**src/rtl/cache_ctrl.sv**
```systemverilog
// cache_ctrl: sequences CPU word requests onto a direct-mapped cache with
// dirty write-back and 4-word line refill from backing memory.
module cache_ctrl #(
  parameter int DATA_W  = 16,
  parameter int TAG_W   = 5,
  parameter int INDEX_W = 4,
  parameter int WORD_W  = 2,
  parameter int ADDR_W  = TAG_W + INDEX_W + WORD_W
) (
  input  logic               clk,
  input  logic               rst,
  input  logic               cpu_req,
  input  logic               cpu_wr,
  input  logic [ADDR_W-1:0]  cpu_addr,
  input  logic [DATA_W-1:0]  cpu_wdata,
  output logic               cpu_ready,
  output logic [DATA_W-1:0]  cpu_rdata,
  output logic               c_enable,
  output logic               c_cmp,
  output logic               c_write,
  output logic [INDEX_W-1:0] c_index,
  output logic [WORD_W-1:0]  c_word,
  output logic [TAG_W-1:0]   c_tag,
  output logic [DATA_W-1:0]  c_data_in,
  output logic               c_valid_in,
  output logic               c_rst,
  input  logic               c_hit,
  input  logic               c_dirty,
  input  logic               c_valid,
  input  logic [TAG_W-1:0]   c_tag_out,
  input  logic [DATA_W-1:0]  c_data_out,
  input  logic               c_ack,
  output logic               mem_req,
  output logic               mem_wr,
  output logic [ADDR_W-1:0]  mem_addr,
  output logic [DATA_W-1:0]  mem_wdata,
  input  logic [DATA_W-1:0]  mem_rdata,
  input  logic               mem_ack,
  output logic [15:0]        hit_cnt,
  output logic [15:0]        miss_cnt
);
  typedef enum logic [2:0] {
    INIT, IDLE, COMPARE, WB_READ, WB_MEM, REFILL_MEM, REFILL_WR, RESPOND
  } state_t;
  state_t              state_q, state_d;
  logic                wr_q, wr_d;
  logic [ADDR_W-1:0]   addr_q, addr_d;
  logic [DATA_W-1:0]   wdata_q, wdata_d;
  logic [TAG_W-1:0]    vtag_q, vtag_d;
  logic [DATA_W-1:0]   buf_q, buf_d;
  logic [DATA_W-1:0]   rdata_q, rdata_d;
  logic [WORD_W-1:0]   cnt_q, cnt_d;
  logic                retry_q, retry_d;
  logic [15:0]         hit_cnt_q, hit_cnt_d;
  logic [15:0]         miss_cnt_q, miss_cnt_d;
  logic [TAG_W-1:0]    req_tag;
  logic [INDEX_W-1:0]  req_idx;
  logic [WORD_W-1:0]   req_word;
  assign req_tag   = addr_q[ADDR_W-1 -: TAG_W];
  assign req_idx   = addr_q[WORD_W +: INDEX_W];
  assign req_word  = addr_q[WORD_W-1:0];
  assign cpu_rdata = rdata_q;
  assign hit_cnt   = hit_cnt_q;
  assign miss_cnt  = miss_cnt_q;
  always_comb begin
    state_d    = state_q;
    wr_d       = wr_q;
    addr_d     = addr_q;
    wdata_d    = wdata_q;
    vtag_d     = vtag_q;
    buf_d      = buf_q;
    rdata_d    = rdata_q;
    cnt_d      = cnt_q;
    retry_d    = retry_q;
    hit_cnt_d  = hit_cnt_q;
    miss_cnt_d = miss_cnt_q;
    cpu_ready  = 1'b0;
    c_enable   = 1'b0;
    c_cmp      = 1'b0;
    c_write    = 1'b0;
    c_index    = req_idx;
    c_word     = req_word;
    c_tag      = req_tag;
    c_data_in  = wdata_q;
    c_valid_in = 1'b0;
    c_rst      = 1'b0;
    mem_req    = 1'b0;
    mem_wr     = 1'b0;
    mem_addr   = {req_tag, req_idx, cnt_q};
    mem_wdata  = buf_q;
    case (state_q)
      INIT: begin
        c_rst    = 1'b1;
        c_enable = 1'b1;
        state_d  = c_ack ? IDLE : INIT;
      end
      IDLE: if (cpu_req) begin
        wr_d    = cpu_wr;
        addr_d  = cpu_addr;
        wdata_d = cpu_wdata;
        retry_d = 1'b0;
        state_d = COMPARE;
      end
      COMPARE: begin
        c_enable = 1'b1;
        c_cmp    = 1'b1;
        c_write  = wr_q;
        if (c_hit) begin
          rdata_d   = wr_q ? '0 : c_data_out;
          // the post-refill retry hit belongs to the miss already counted
          hit_cnt_d = (retry_q || hit_cnt_q == 16'hFFFF) ? hit_cnt_q : hit_cnt_q + 16'd1;
          state_d   = RESPOND;
        end else begin
          miss_cnt_d = (miss_cnt_q == 16'hFFFF) ? miss_cnt_q : miss_cnt_q + 16'd1;
          vtag_d     = c_tag_out;
          cnt_d      = '0;
          state_d    = (c_valid && c_dirty) ? WB_READ : REFILL_MEM;
        end
      end
      WB_READ: begin
        c_enable = 1'b1;
        c_word   = cnt_q;
        buf_d    = c_data_out;
        state_d  = WB_MEM;
      end
      WB_MEM: begin
        mem_req  = 1'b1;
        mem_wr   = 1'b1;
        mem_addr = {vtag_q, req_idx, cnt_q};
        if (mem_ack) begin
          cnt_d   = cnt_q + 1'b1;
          state_d = (&cnt_q) ? REFILL_MEM : WB_READ;
        end
      end
      REFILL_MEM: begin
        mem_req = 1'b1;
        if (mem_ack) begin
          buf_d   = mem_rdata;
          state_d = REFILL_WR;
        end
      end
      REFILL_WR: begin
        c_enable   = 1'b1;
        c_write    = 1'b1;
        c_word     = cnt_q;
        c_valid_in = 1'b1;
        c_data_in  = buf_q;
        cnt_d      = cnt_q + 1'b1;
        retry_d    = &cnt_q;
        state_d    = (&cnt_q) ? COMPARE : REFILL_MEM;
      end
      RESPOND: begin
        cpu_ready = 1'b1;
        state_d   = IDLE;
      end
      default: state_d = INIT;
    endcase
  end
  always_ff @(posedge clk) begin
    if (rst) begin
      state_q    <= INIT;
      wr_q       <= 1'b0;
      addr_q     <= '0;
      wdata_q    <= '0;
      vtag_q     <= '0;
      buf_q      <= '0;
      rdata_q    <= '0;
      cnt_q      <= '0;
      retry_q    <= 1'b0;
      hit_cnt_q  <= '0;
      miss_cnt_q <= '0;
    end else begin
      state_q    <= state_d;
      wr_q       <= wr_d;
      addr_q     <= addr_d;
      wdata_q    <= wdata_d;
      vtag_q     <= vtag_d;
      buf_q      <= buf_d;
      rdata_q    <= rdata_d;
      cnt_q      <= cnt_d;
      retry_q    <= retry_d;
      hit_cnt_q  <= hit_cnt_d;
      miss_cnt_q <= miss_cnt_d;
    end
  end
endmodule
```
**config.mk**
```make
export PLATFORM = asap7
export DESIGN_NAME = cache_ctrl
export DESIGN_NICKNAME = d
export VERILOG_FILES = /design/src/rtl/cache_ctrl.sv
export SDC_FILE = /design/constraint.sdc
export NUM_CORES = 1
export LEC_CHECK = 0
export BUFFER_PORTS_ARGS = -buffer_cell BUFx4_ASAP7_75t_R
export CAP_MARGIN = 30
export CORE_ASPECT_RATIO = 1.25
export CORE_MARGIN = 1.2
export CORE_UTILIZATION = 35
export CORNER = TC
export CTS_CLUSTER_DIAMETER = 10
export DETAILED_ROUTE_END_ITERATION = 8
export PLACE_DENSITY_LB_ADDON = 0.15
export SYNTH_ARGS = -nofsm -noshare
export SYNTH_HDL_FRONTEND = slang
export SYNTH_SLANG_ARGS = --single-unit
```
**constraint.sdc**
```tcl
# times in ps, capacitances in fF
create_clock -name clk -period 389 [get_ports clk]
set_input_delay 77.8 -clock clk [delete_from_list [all_inputs] [get_ports clk]]
set_output_delay 77.8 -clock clk [all_outputs]
set_load 2 [all_outputs]
```
# After elaboration in Yosys (flattened, before gate mapping)
# Cells that the tools add are included.
dict set report op_classes {
  n_addsub 3
  n_eq_ne 13
  n_mux 28
  n_bitwise 3
  reduce_logical 19
}
# op n
set ops {}
lappend ops {{$mux W16} 3}
lappend ops {{$add A16 B1 Y16 const B} 2}
lappend ops {{$eq A16 B16 Y1 const B} 2}
lappend ops {{$pmux W16 S2} 1}
lappend ops {{$pmux W3 S8} 1}
lappend ops {{$mux W3} 7}
lappend ops {{$eq A3 B3 Y1 const B} 4}
lappend ops {{$reduce_and A2 Y1} 6}
lappend ops {{$reduce_and A3 Y1} 4}
lappend ops {{$mux W11} 1}
lappend ops {{$mux W1} 9}
lappend ops {{$ne A2 B2 Y1 const B} 4}
lappend ops {{$eq A3 B2 Y1 const B} 2}
lappend ops {{$mux W2} 3}
lappend ops {{$pmux W2 S3} 1}
lappend ops {{$pmux W1 S2} 2}
lappend ops {{$reduce_bool A2 Y1} 2}
lappend ops {{$reduce_or A2 Y1} 2}
lappend ops {{$reduce_or A4 Y1} 1}
lappend ops {{$eq A3 B1 Y1 const B} 1}
lappend ops {{$logic_not A3 Y1} 1}
lappend ops {{$not A1 Y1} 3}
lappend ops {{$reduce_bool A3 Y1} 1}
lappend ops {{$add A2 B1 Y2 const B} 1}
lappend ops {{other kinds (2)} 2}
dict set report totals {
  regBits 103
  in_bits 73
  elab_cells 77
}

# Logic depth before layout (Yosys ltp)
# Gate-level depths: netlist of the first run.
dict set report logic_depth {
  depth_word 4
  ltp_mapped 7
  mapped_depth_nobuf 6
}

# Least setup slack after synthesis of the first run
# Ideal clock, no wire load.
dict set report synth_path {
  path_type {reg-to-output}
  from {register state_q[0]}
  to {output port c_data_in[10]}
  t_arrival_ps 224.4
  required_ps 311.2
  slack_ps 86.8
  stages_incl_launch_ff 7
  n_path_buf 2
  cell_sequence {DFFHQNx1 INVx2 OR3x1 BUFx2 BUFx2 NAND2x1 OA21x2}
}
dict set report synth_via {
  elab_chain_cells 2
}
# item line_no
set synth_lines {}
lappend synth_lines {{start, declared} 45} ;# state_t state_q, state_d;
lappend synth_lines {{start signal, assigned} 173} ;# state_q <= state_d;
lappend synth_lines {{$eq A3 B3 Y1} 91} ;# case (state_q)
lappend synth_lines {{$mux W16} 91}
lappend synth_lines {{end, declared} 24} ;# output logic [DATA_W-1:0] c_data_in,
# No other way between the ends.

# Worst setup path in the final report of the first run
dict set report layout_path {
  from {register state_q[1]}
  to {output port c_data_in[1]}
}
# Same word-level chain as after synthesis.

==> results of run 1 <==
[cell type report]
cell class	count	area, um2
Inverter	91	4.08
Tap cell	120	3.50
Timing Repair Buffer	202	20.6
Clock buffer	14	1.87
Clock inverter	2	0.204
Multi-Input combinational cell	392	38.9
Timing Repair inverter	1	0.0583
Sequential cell	103	30.1
Fill cell	1138	114
[power by group]
part	switching, W	internal [W]	total, W
Combinational	0.000210	0.000251	0.000461
Sequential	0.0000358	0.000396	0.000432
Clock	0.000109	0.0000933	0.000203
Total	0.000355	0.000740	0.00110
[worst min path at each step]
stage	slack (ps)	to	cells after the start
floorplan	53	miss_cnt[15]	1
CTS	35	miss_cnt[15]	2
finish	39	miss_cnt[15]	2
global placement	56	miss_cnt[15]	1
global route	35	miss_cnt[15]	2
detailed placement	55	miss_cnt[15]	1
[through the flow]
step / cell area (um2) / std cells
3_3_place_gp: 96.2 / 900
3_5_place_dp: 96.2 / 900
4_1_cts: 98.5 / 918
5_1_grt: 99.3 / 925
2_1_floorplan: 76.9 / 640
6_report: 99.3 / 925
[Yosys cell counts, drive strengths merged]
cell / count
DFFHQN: 103
AOI211: 4
OAI21: 6
OAI22: 1
OR2: 14
AOI21: 2
OR3: 26
AND5: 1
NOR2: 28
OA21: 48
NOR3: 1
AO221: 1
XOR2: 1
INV: 91
OA211: 59
OR4: 16
MAJ: 1
NAND2: 82
BUF: 54
OR5: 10
XNOR2: 7
AND3: 35
AO21: 20
AND2: 29
[registers in the layout (all words and copies together), names as in the netlist, 3 cells and up]
signal and flops:
hit_cnt 16, state_q 3, addr_q 11, wdata_q 16, mem_wdata 16, cpu_rdata 16
vtag_q 5, miss_cnt 16
[cells by family after synthesis]
logic type                 after synthesis  share of synthesized area
AOI/OAI and AO/OA                      141                      0.201
xor gates and xnor gates                 8                     0.0174
adders and majority gates                1                    0.00171
buffers and inverters                  145                      0.105
DFF                                    103                      0.390
and+or+nand+nor                        242                      0.284
[timing repair]
action                                  CTS  global route
setup buffers                             2             5
gates resized for setup                   8             7
pin swaps                                 0             1
hold endpoints to repair                  0             0
gates cloned                              0             2
endpoints found under the setup margin   24            23
[routing by layer]
layer  track usage  up-vias  routed length [um]
M1               -     2428                   -
M2           0.149     3126                 703
M3           0.162      336                 978
M4          0.0420      120                 197
M5          0.0343        2                 114
M6               0        0                   0
M7               0        -                   0
[critical path: cells and delay by family, from the launching register on]
| kind | cells | cell delay, ps |
|---|---|---|
| compound gates | 1 | 23 |
| flops | 1 | 79 |
| buf+inv | 2 | 55 |
| simple gates | 2 | 66 |
==> metrics.md, run 1 <==
| Metric | Value |
|---|---|
| Post-Syn Nets | `713` |
| RSZ-0062 raised after global routing | `false` |
| Total negative slack | `0 ps` |
| # diodes | `0` |
| Iteration-0 DRC Markers | `141` |
| GR Overflow Total | `0` |
| WP data required | `311 ps` |
| CP Data Arrival Time | `300 ps` |
| CTS buffer count | `9` |
| Fin worst setup slack | `11.4 ps` |
| WHS | `38.8 ps` |
| Slowest CP cell | `DFFHQNx2` |
| Fin crit period | `378 ps` |
| Post-Syn Instances | `640` |
| Core footprint | `213 um2` |
| Element type at the critical path start | `flop` |
| CTS Buffer Depth | `2` |
| Commonest non-fill, non-tap cell in the layout | `BUFx4` |
| CTS tree | `done` |
| Endpoints failing hold | `0` |
| Crit end category | `output port` |
| Die Y-Extent | `19.0 um` |
| Final critical-path share of the clock period | `0.971` |
| Mapped cell area | `76.9 um2` |
| Antenna Nets Post-Route | `0` |
| Fraction of layout cells with a size suffix above 1 | `0.478` |
| I/O Pins | `183` |
| Largest stage delay, worst path | `79 ps` |
| Port Buf Inserts | `182` |
| Total GRT Usage | `0.0791` |
| Max IR drop VDD | `2650 uV` |
| Row count | `60` |
| Synth top area share | `0.390` |
| Power Total | `0.00110 W` |
| # Max-Cap Violations | `0` |
| First-pass GRT wire length | `2990 um` |
| Clock tree sinks | `103` |
| Worst-Skew Late Latency | `68 ps` |
| Setup CP Type | `reg2out` |
| Slew at the pin closest to its max-slew limit | `130 ps` |
| Die area | `297 um2` |
| Total number of vias | `6,012` |
| Synth Area per Inst | `0.120 um2` |
| Syn-to-layout area delta | `29.1%` |
| Vias in the first global route | `5,824` |
| Fin. max-slew vios | `0` |
| Pwr per Cell Area | `11,000 nW/um2` |
| Largest fanout on the critical path | `16` |
| Worst Setup SP | `state_q[1]` |
| Synth top area cells | `DFFHQNx1, NAND2x1, OA211x2` |
| Routed length per instance | `2.15 um` |
| Critical Path, Cell by Cell | `OR3x2 -> BUFx10 -> NAND2x1 -> OA21x2 -> BUFx4` |
| GP Congestion | `0.555` |
| Routed vias/inst | `6.50` |
| Status | `complete, no violations` |
| Hold Crit Class | `in2reg` |
| Final wirelength | `1990 um` |
| Commonest non-fill, non-tap cells in the layout | `BUFx4, DFFHQNx1, INVx1` |
| Clock skew | `4.64 ps` |
| Clock slew at reported path FFs | `30 ps` |
| FMAX | `2650 MHz` |
| Critical R2R Capture | `miss_cnt[6]` |
| H-tree levels | `3` |
| R2R depth | `5` |
| Post-CTS Hold Fix Bufs | `0` |
| Post-synthesis sequential area ratio | `0.390` |
| Min-delay src | `rst` |
| Synth unique cells | `31` |
| Setup Viol. Count Final | `0` |
| DR DRC count | `0` |
| Worst slack, placed | `41.5 ps` |
| Worst R2R Setup Slack | `72 ps` |
| Post-DP HPWL | `1530 um` |
| CP Capture Point | `c_data_in[1]` |
| Starting density of the core | `0.360` |
| Final Util | `0.465` |
| Clk root buf | `BUFx4` |
| Post-synth top area cell | `DFFHQNx1` |
| Worst slew margin | `0.595` |
| Yosys warning count | `1` |
| Router iterations before antenna repair | `4` |
| Largest net degree at the start of global routing | `44` |
| # nets final | `873` |
| Static Leak | `108 nW` |
| Seq cells post-synth | `103` |
| Die X-Extent | `15.7 um` |
| FF-to-FF Start | `miss_cnt[2]` |
Power figures use the tool's default switching activity.
==> inputs of run 2 (changes only) <==
clock period = 310 ps   (was 389 ps; I/O delays follow)
==> run 2 against run 1 <==
- the flow now finishes with violations (negative setup slack)
- total power rose by 29%
- critical path depth rose by 1
- sequential share of layout area fell by 1.3 points
- utilization rose by 2.0 points
- clock power rose by 21%
- routed wire length rose by 0.80%
- first-iteration DRC count fell by 24%
- sequential power rose by 25%
- setup slack got worse by 51 ps
- cell count rose by 2.9%
- register-to-register slack got worse by 66 ps
- largest cell class unchanged
- largest power group unchanged
==> metrics.md, run 2 (synthesized netlist as in run 1, its figures left out) <==
| Metric | Value |
|---|---|
| RSZ-0062 raised after global routing | `true` |
| First-pass GRT wire length | `3090 um (+3.3%)` |
| Starting density of the core | `0.360 (unchanged)` |
| Routed length per instance | `2.11 um (-2.1%)` |
| Clock skew | `5.59 ps (+0.949 ps)` |
| Final wirelength | `2010 um (+0.80%)` |
| GR Overflow Total | `0 (unchanged)` |
| Fin crit period | `349 ps` |
| Setup CP Type | `reg2out` |
| Row count | `60 (unchanged)` |
| Slew at the pin closest to its max-slew limit | `110 ps (-19.5 ps)` |
| Worst-Skew Late Latency | `68 ps (about the same)` |
| H-tree levels | `3 (unchanged)` |
| CTS buffer count | `9 (unchanged)` |
| Endpoints failing hold | `0 (unchanged)` |
| Fin worst setup slack | `-39.1 ps (-50.5 ps)` |
| Post-CTS Hold Fix Bufs | `0 (unchanged)` |
| Router iterations before antenna repair | `4 (unchanged)` |
| Syn-to-layout area delta | `34.6%` |
| Vias in the first global route | `6,093 (+4.6%)` |
| Power Total | `0.00142 W (+29%)` |
| Element type at the critical path start | `flop` |
| Total number of vias | `6,169 (+2.6%)` |
| Clock slew at reported path FFs | `32 ps (about the same)` |
| CP Data Arrival Time | `287 ps (-13 ps)` |
| Largest fanout on the critical path | `13 (-3)` |
| Status | `complete, but fails checks` |
| # Max-Cap Violations | `0 (unchanged)` |
| Fraction of layout cells with a size suffix above 1 | `0.504 (+0.0253)` |
| I/O Pins | `183 (unchanged)` |
| Die Y-Extent | `19.0 um (unchanged)` |
| Crit end category | `output port` |
| Core footprint | `213 um2 (unchanged)` |
| WP data required | `248 ps (-63 ps)` |
| Clk root buf | `BUFx4` |
| Final critical-path share of the clock period | `1.13` |
| Pwr per Cell Area | `13,700 nW/um2 (+24%)` |
| Fin. max-slew vios | `0 (unchanged)` |
| Die X-Extent | `15.7 um (unchanged)` |
| Worst Setup SP | `state_q[0]` |
| Port Buf Inserts | `182 (unchanged)` |
| # nets final | `900 (+3.1%)` |
| CTS tree | `done` |
| Setup Viol. Count Final | `25 (+25)` |
| Post-DP HPWL | `1560 um (+2.0%)` |
| Area of the multi-input gates | `39.4 um2 (+1.2%)` |
| Worst slack, placed | `13.1 ps (-28.4 ps)` |
| # diodes | `0 (unchanged)` |
| WHS | `21.4 ps (-17.4 ps)` |
| Failing checks | `negative setup slack` |
| Hold Crit Class | `in2reg` |
| Die area | `297 um2 (unchanged)` |
| Antenna Nets Post-Route | `0 (unchanged)` |
| CTS Buffer Depth | `2 (unchanged)` |
| FMAX | `2860 MHz` |
| Worst slew margin | `0.656 (+0.0609)` |
| DR DRC count | `0 (unchanged)` |
| Commonest non-fill, non-tap cell in the layout | `BUFx4` |
| Iteration-0 DRC Markers | `107 (-24%)` |
| Commonest non-fill, non-tap cells in the layout | `BUFx4, DFFHQNx1, INVx1` |
| FF-to-FF Start | `state_q[0]` |
| Filler instances | `1,135 (-0.26%)` |
| Clock tree sinks | `103 (unchanged)` |
| Total GRT Usage | `0.0811 (+0.00199)` |
| Max IR drop VDD | `3560 uV (+34%)` |
| Static Leak | `117 nW (+8.9%)` |
| GP Congestion | `0.566 (+2.1%)` |
| Largest net degree at the start of global routing | `36 (-18%)` |
| Sequential cell area | `30.0 um2 (about the same)` |
| Min-delay src | `rst` |
| Routed vias/inst | `6.48 (-0.30%)` |
[run 2: repair_timing]
item,4_1_cts,5_1_grt
setup buffers,5,4
resized for setup,49,14
endpoints found under the setup margin,28,31
cloned,4,0
hold endpoints to repair,0,0
pin swaps,10,3
[run 2: power by group]
part           switching (W)  total, W  internal, W
registers          0.0000441  0.000540     0.000496
clock network       0.000143  0.000245     0.000102
logic               0.000278  0.000631     0.000353
[run 2: cell type report]
type,count,area share
tap,120,0.0338
clock buffer,12,0.0149
timing repair buffer,230,0.235
inverter,91,0.0397
sequential,103,0.290
clock inverter,4,0.00606
multi-input combinational,392,0.380
[run 2: layer usage]
layer	wire length [um]	part of all wire	GRT usage
M2	700	0.35	0.151
M3	1020	0.51	0.173
M4	185	0.092	0.0387
M5	102	0.051	0.0322
M6	0	0	0
M7	0	0	0
[run 2: through the flow]
stage               instance area [um2]  TNS [ps]   util  cells
floorplan                          76.9         0      -    640
global placement                   98.6         0  0.462    924
detailed placement                 98.6         0  0.462    924
CTS                                 103      -858  0.482    949
global route                        104     -1106  0.485    952
finish                              104      -813  0.485    952
[run 2: critical path, stage by stage (launching register included)]
cell	delay [ps]
DFFHQNx1	65
BUFx4f	33
XOR2x2	39
NAND2x1	17
NAND2x1	15
OA21x2	23
BUFx4	24
[run 2: final timing paths]
| check | slack [ps] | cells past startpoint | to |
|---|---|---|---|
| worst max-delay path | -39 | 6 | c_word[0] |
| worst min-delay path | 21 | 2 | cnt_q[0] |
| worst max register to register | 6 | 7 | miss_cnt[6] |
| worst min register to register | 59 | 1 | miss_cnt[15] |
==> inputs of run 3 (changes only) <==
CORE_UTILIZATION = 45   (was 35)
==> run 3 against run 2 <==
- the flow still finishes with violations (negative setup slack)
- largest cell class unchanged
- critical endpoint is now c_data_in[4]
- combinational power grew 11%
- global-route usage grew 2.0 points
- register-to-register slack lost 3 ps
- highest routed layer is now M6
- critical path depth shrank 1
- non-clock buffer count grew 11
==> metrics.md, run 3 (synthesized netlist as in run 1, its figures left out) <==
| Metric | Value |
|---|---|
| Endpoints failing hold | `0 (unchanged)` |
| Routed wl M4 | `216 um (+17%)` |
| Iteration-0 DRC Markers | `114 (+6.5%)` |
| GR Overflow Total | `0 (unchanged)` |
| # nets final | `911 (+1.2%)` |
| GP Congestion | `0.567 (+0.19%)` |
| Failing checks | `negative setup slack` |
| Worst R2R Setup Slack | `3 ps (-3 ps)` |
| Total negative slack | `-902 ps (-89.1 ps)` |
| Router iterations before antenna repair | `4 (unchanged)` |
| R2R depth | `8 (+1)` |
| Slew at the pin closest to its max-slew limit | `111 ps (+1.23 ps)` |
| Element type at the critical path start | `flop` |
| CP Capture Point | `c_data_in[4]` |
| Critical R2R Capture | `miss_cnt[6]` |
| Post-DP HPWL | `1520 um (-2.6%)` |
| # Max-Cap Violations | `0 (unchanged)` |
| Row count | `53 (-12%)` |
| Fin. max-slew vios | `0 (unchanged)` |
| Starting density of the core | `0.463 (+0.103)` |
| Total number of vias | `6,286 (+1.9%)` |
| Fraction of layout cells with a size suffix above 1 | `0.520 (+0.0160)` |
| Setup CP Type | `reg2out` |
| Fin crit period | `350 ps (+1.03 ps)` |
| Core footprint | `166 um2 (-22%)` |
| FF-to-FF Start | `state_q[2]` |
| Routed length per instance | `2.10 um (-0.68%)` |
| First-pass GRT wire length | `3060 um (-0.81%)` |
| Syn-to-layout area delta | `37.8%` |
| Filler instances | `852 (-25%)` |
| CTS tree | `done` |
| Total GRT Usage | `0.101 (+0.0197)` |
| Status | `complete, but fails checks` |
| CTS Buffer Depth | `2 (unchanged)` |
| I/O Pins | `183 (unchanged)` |
| Crit-path leading delay family | `buffers and inverters` |
| M2 wire length | `629 um (-10%)` |
| # diodes | `0 (unchanged)` |
| FMAX | `2860 MHz (-0.29%)` |
| CTS buffer count | `9 (unchanged)` |
| Clock slew at reported path FFs | `30 ps (about the same)` |
| Worst slack, placed | `17.7 ps (+4.59 ps)` |
| Largest stage delay, worst path | `63 ps (-2 ps)` |
| Die X-Extent | `14.1 um (-10%)` |
| Static Leak | `124 nW (+5.4%)` |
| Routed vias/inst | `6.62 (+2.2%)` |
| H-tree levels | `3 (unchanged)` |
| Largest net degree at the start of global routing | `34 (-5.6%)` |
| Clk root buf | `BUFx4` |
| Commonest non-fill, non-tap cell in the layout | `BUFx4` |
| Max IR drop VDD | `4800 uV (+35%)` |
| Routed M3 length | `1020 um (+0.39%)` |
| Setup Viol. Count Final | `29 (+16%)` |
| Clock tree sinks | `103 (unchanged)` |
| Vias in the first global route | `6,234 (+2.3%)` |
| Critical path buffer and inverter count | `3 (+1)` |
| Worst slew margin | `0.652 (-0.00384)` |
| Final wirelength | `1990 um (-1.0%)` |
| Critical Path, Cell by Cell | `INVx2 -> OR3x2 -> BUFx6f -> OA21x2 -> BUFx4` |
| Hold Crit Class | `in2reg` |
| Post-CTS Hold Fix Bufs | `0 (unchanged)` |
| Slowest CP cell | `DFFHQNx1` |
| Die Y-Extent | `17.0 um (-10%)` |
| Cell count of the worst hold path | `2 (unchanged)` |
| WP data required | `248 ps (about the same)` |
| Die area | `240 um2 (-19%)` |
| CP Data Arrival Time | `288 ps (about the same)` |
| Port Buf Inserts | `182 (unchanged)` |
| Worst-Skew Late Latency | `67 ps (about the same)` |
| Levels on crit path | `5 (-1)` |
| RSZ-0062 raised after global routing | `true` |
| Commonest non-fill, non-tap cells in the layout | `BUFx4, DFFHQNx1, INVx1` |
| Fin worst setup slack | `-40.1 ps (-1.03 ps)` |
| Antenna Nets Post-Route | `0 (unchanged)` |
| Crit end category | `output port` |
| Pwr per Cell Area | `14,700 nW/um2 (+7.3%)` |
| Final critical-path share of the clock period | `1.13 (+0.00331)` |
| Worst Setup SP | `state_q[0]` |
| Largest fanout on the critical path | `17 (+4)` |
| Clock skew | `4.40 ps (-1.20 ps)` |
| DR DRC count | `0 (unchanged)` |
[run 3: cell count changes in the layout (fill, tap and decap cells not counted), moves of 2 or more]
cell     delta
BUFx4f      +3
BUFx4       -9
BUFx6f      +8
BUFx3       +6
BUFx10      +2
NAND2x2     +6
BUFx24      +2
NAND2x1     -6
BUFx12f     +2
[run 3: per-stage QoR]
stage	power (W)	instance area, um2	hold WS, ps	instances	utilization
finish	0.00156	106	19.8	949	0.638
CTS	0.00152	104	18.5	942	0.626
detailed placement	0.00114	97.9	58.0	908	0.589
global route	0.00160	106	17.1	949	0.638
floorplan	0.000942	76.9	52.9	640	-
global placement	0.00114	97.9	58.4	908	0.589
[run 3: cell type report]
| type | count | area [um2] | share of cell area |
|---|---|---|---|
| Clock buffer | 14 | 2.55 | 0.0241 |
| Clock inverter | 2 | 0.219 | 0.00206 |
| Inverter | 91 | 4.11 | 0.0388 |
| Multi-Input combinational cell | 392 | 39.8 | 0.376 |
| Sequential cell | 103 | 30.0 | 0.283 |
| Tap cell | 106 | 3.09 | 0.0292 |
| Timing Repair Buffer | 241 | 26.2 | 0.247 |
[run 3: worst min-delay path by stage]
stage	start	end	slack [ps]
6_report	rst	retry_q	20
5_1_grt	rst	retry_q	17
4_1_cts	rst	retry_q	19
3_5_place_dp	miss_cnt[15]	miss_cnt[15]	58
3_3_place_gp	miss_cnt[15]	miss_cnt[15]	58
2_1_floorplan	miss_cnt[15]	miss_cnt[15]	53
[run 3: repair_timing]
action	in CTS	in global routing
endpoints found under the setup margin	27	46
pin swaps	7	13
gates resized for setup	63	47
gates cloned	3	3
setup buffers	15	8
[run 3: layer usage]
metal,track usage,share of wire,vias up
M7,0,0,-
M1,-,-,2504
M6,0,0.0015,0
M3,0.216,0.51,404
M5,0.0418,0.058,4
M4,0.0452,0.11,126
M2,0.187,0.32,3248
[run 3: power breakdown]
group	internal, W	switching, W
sequential	0.000496	0.0000467
combinational	0.000401	0.000300
clock	0.000172	0.000141
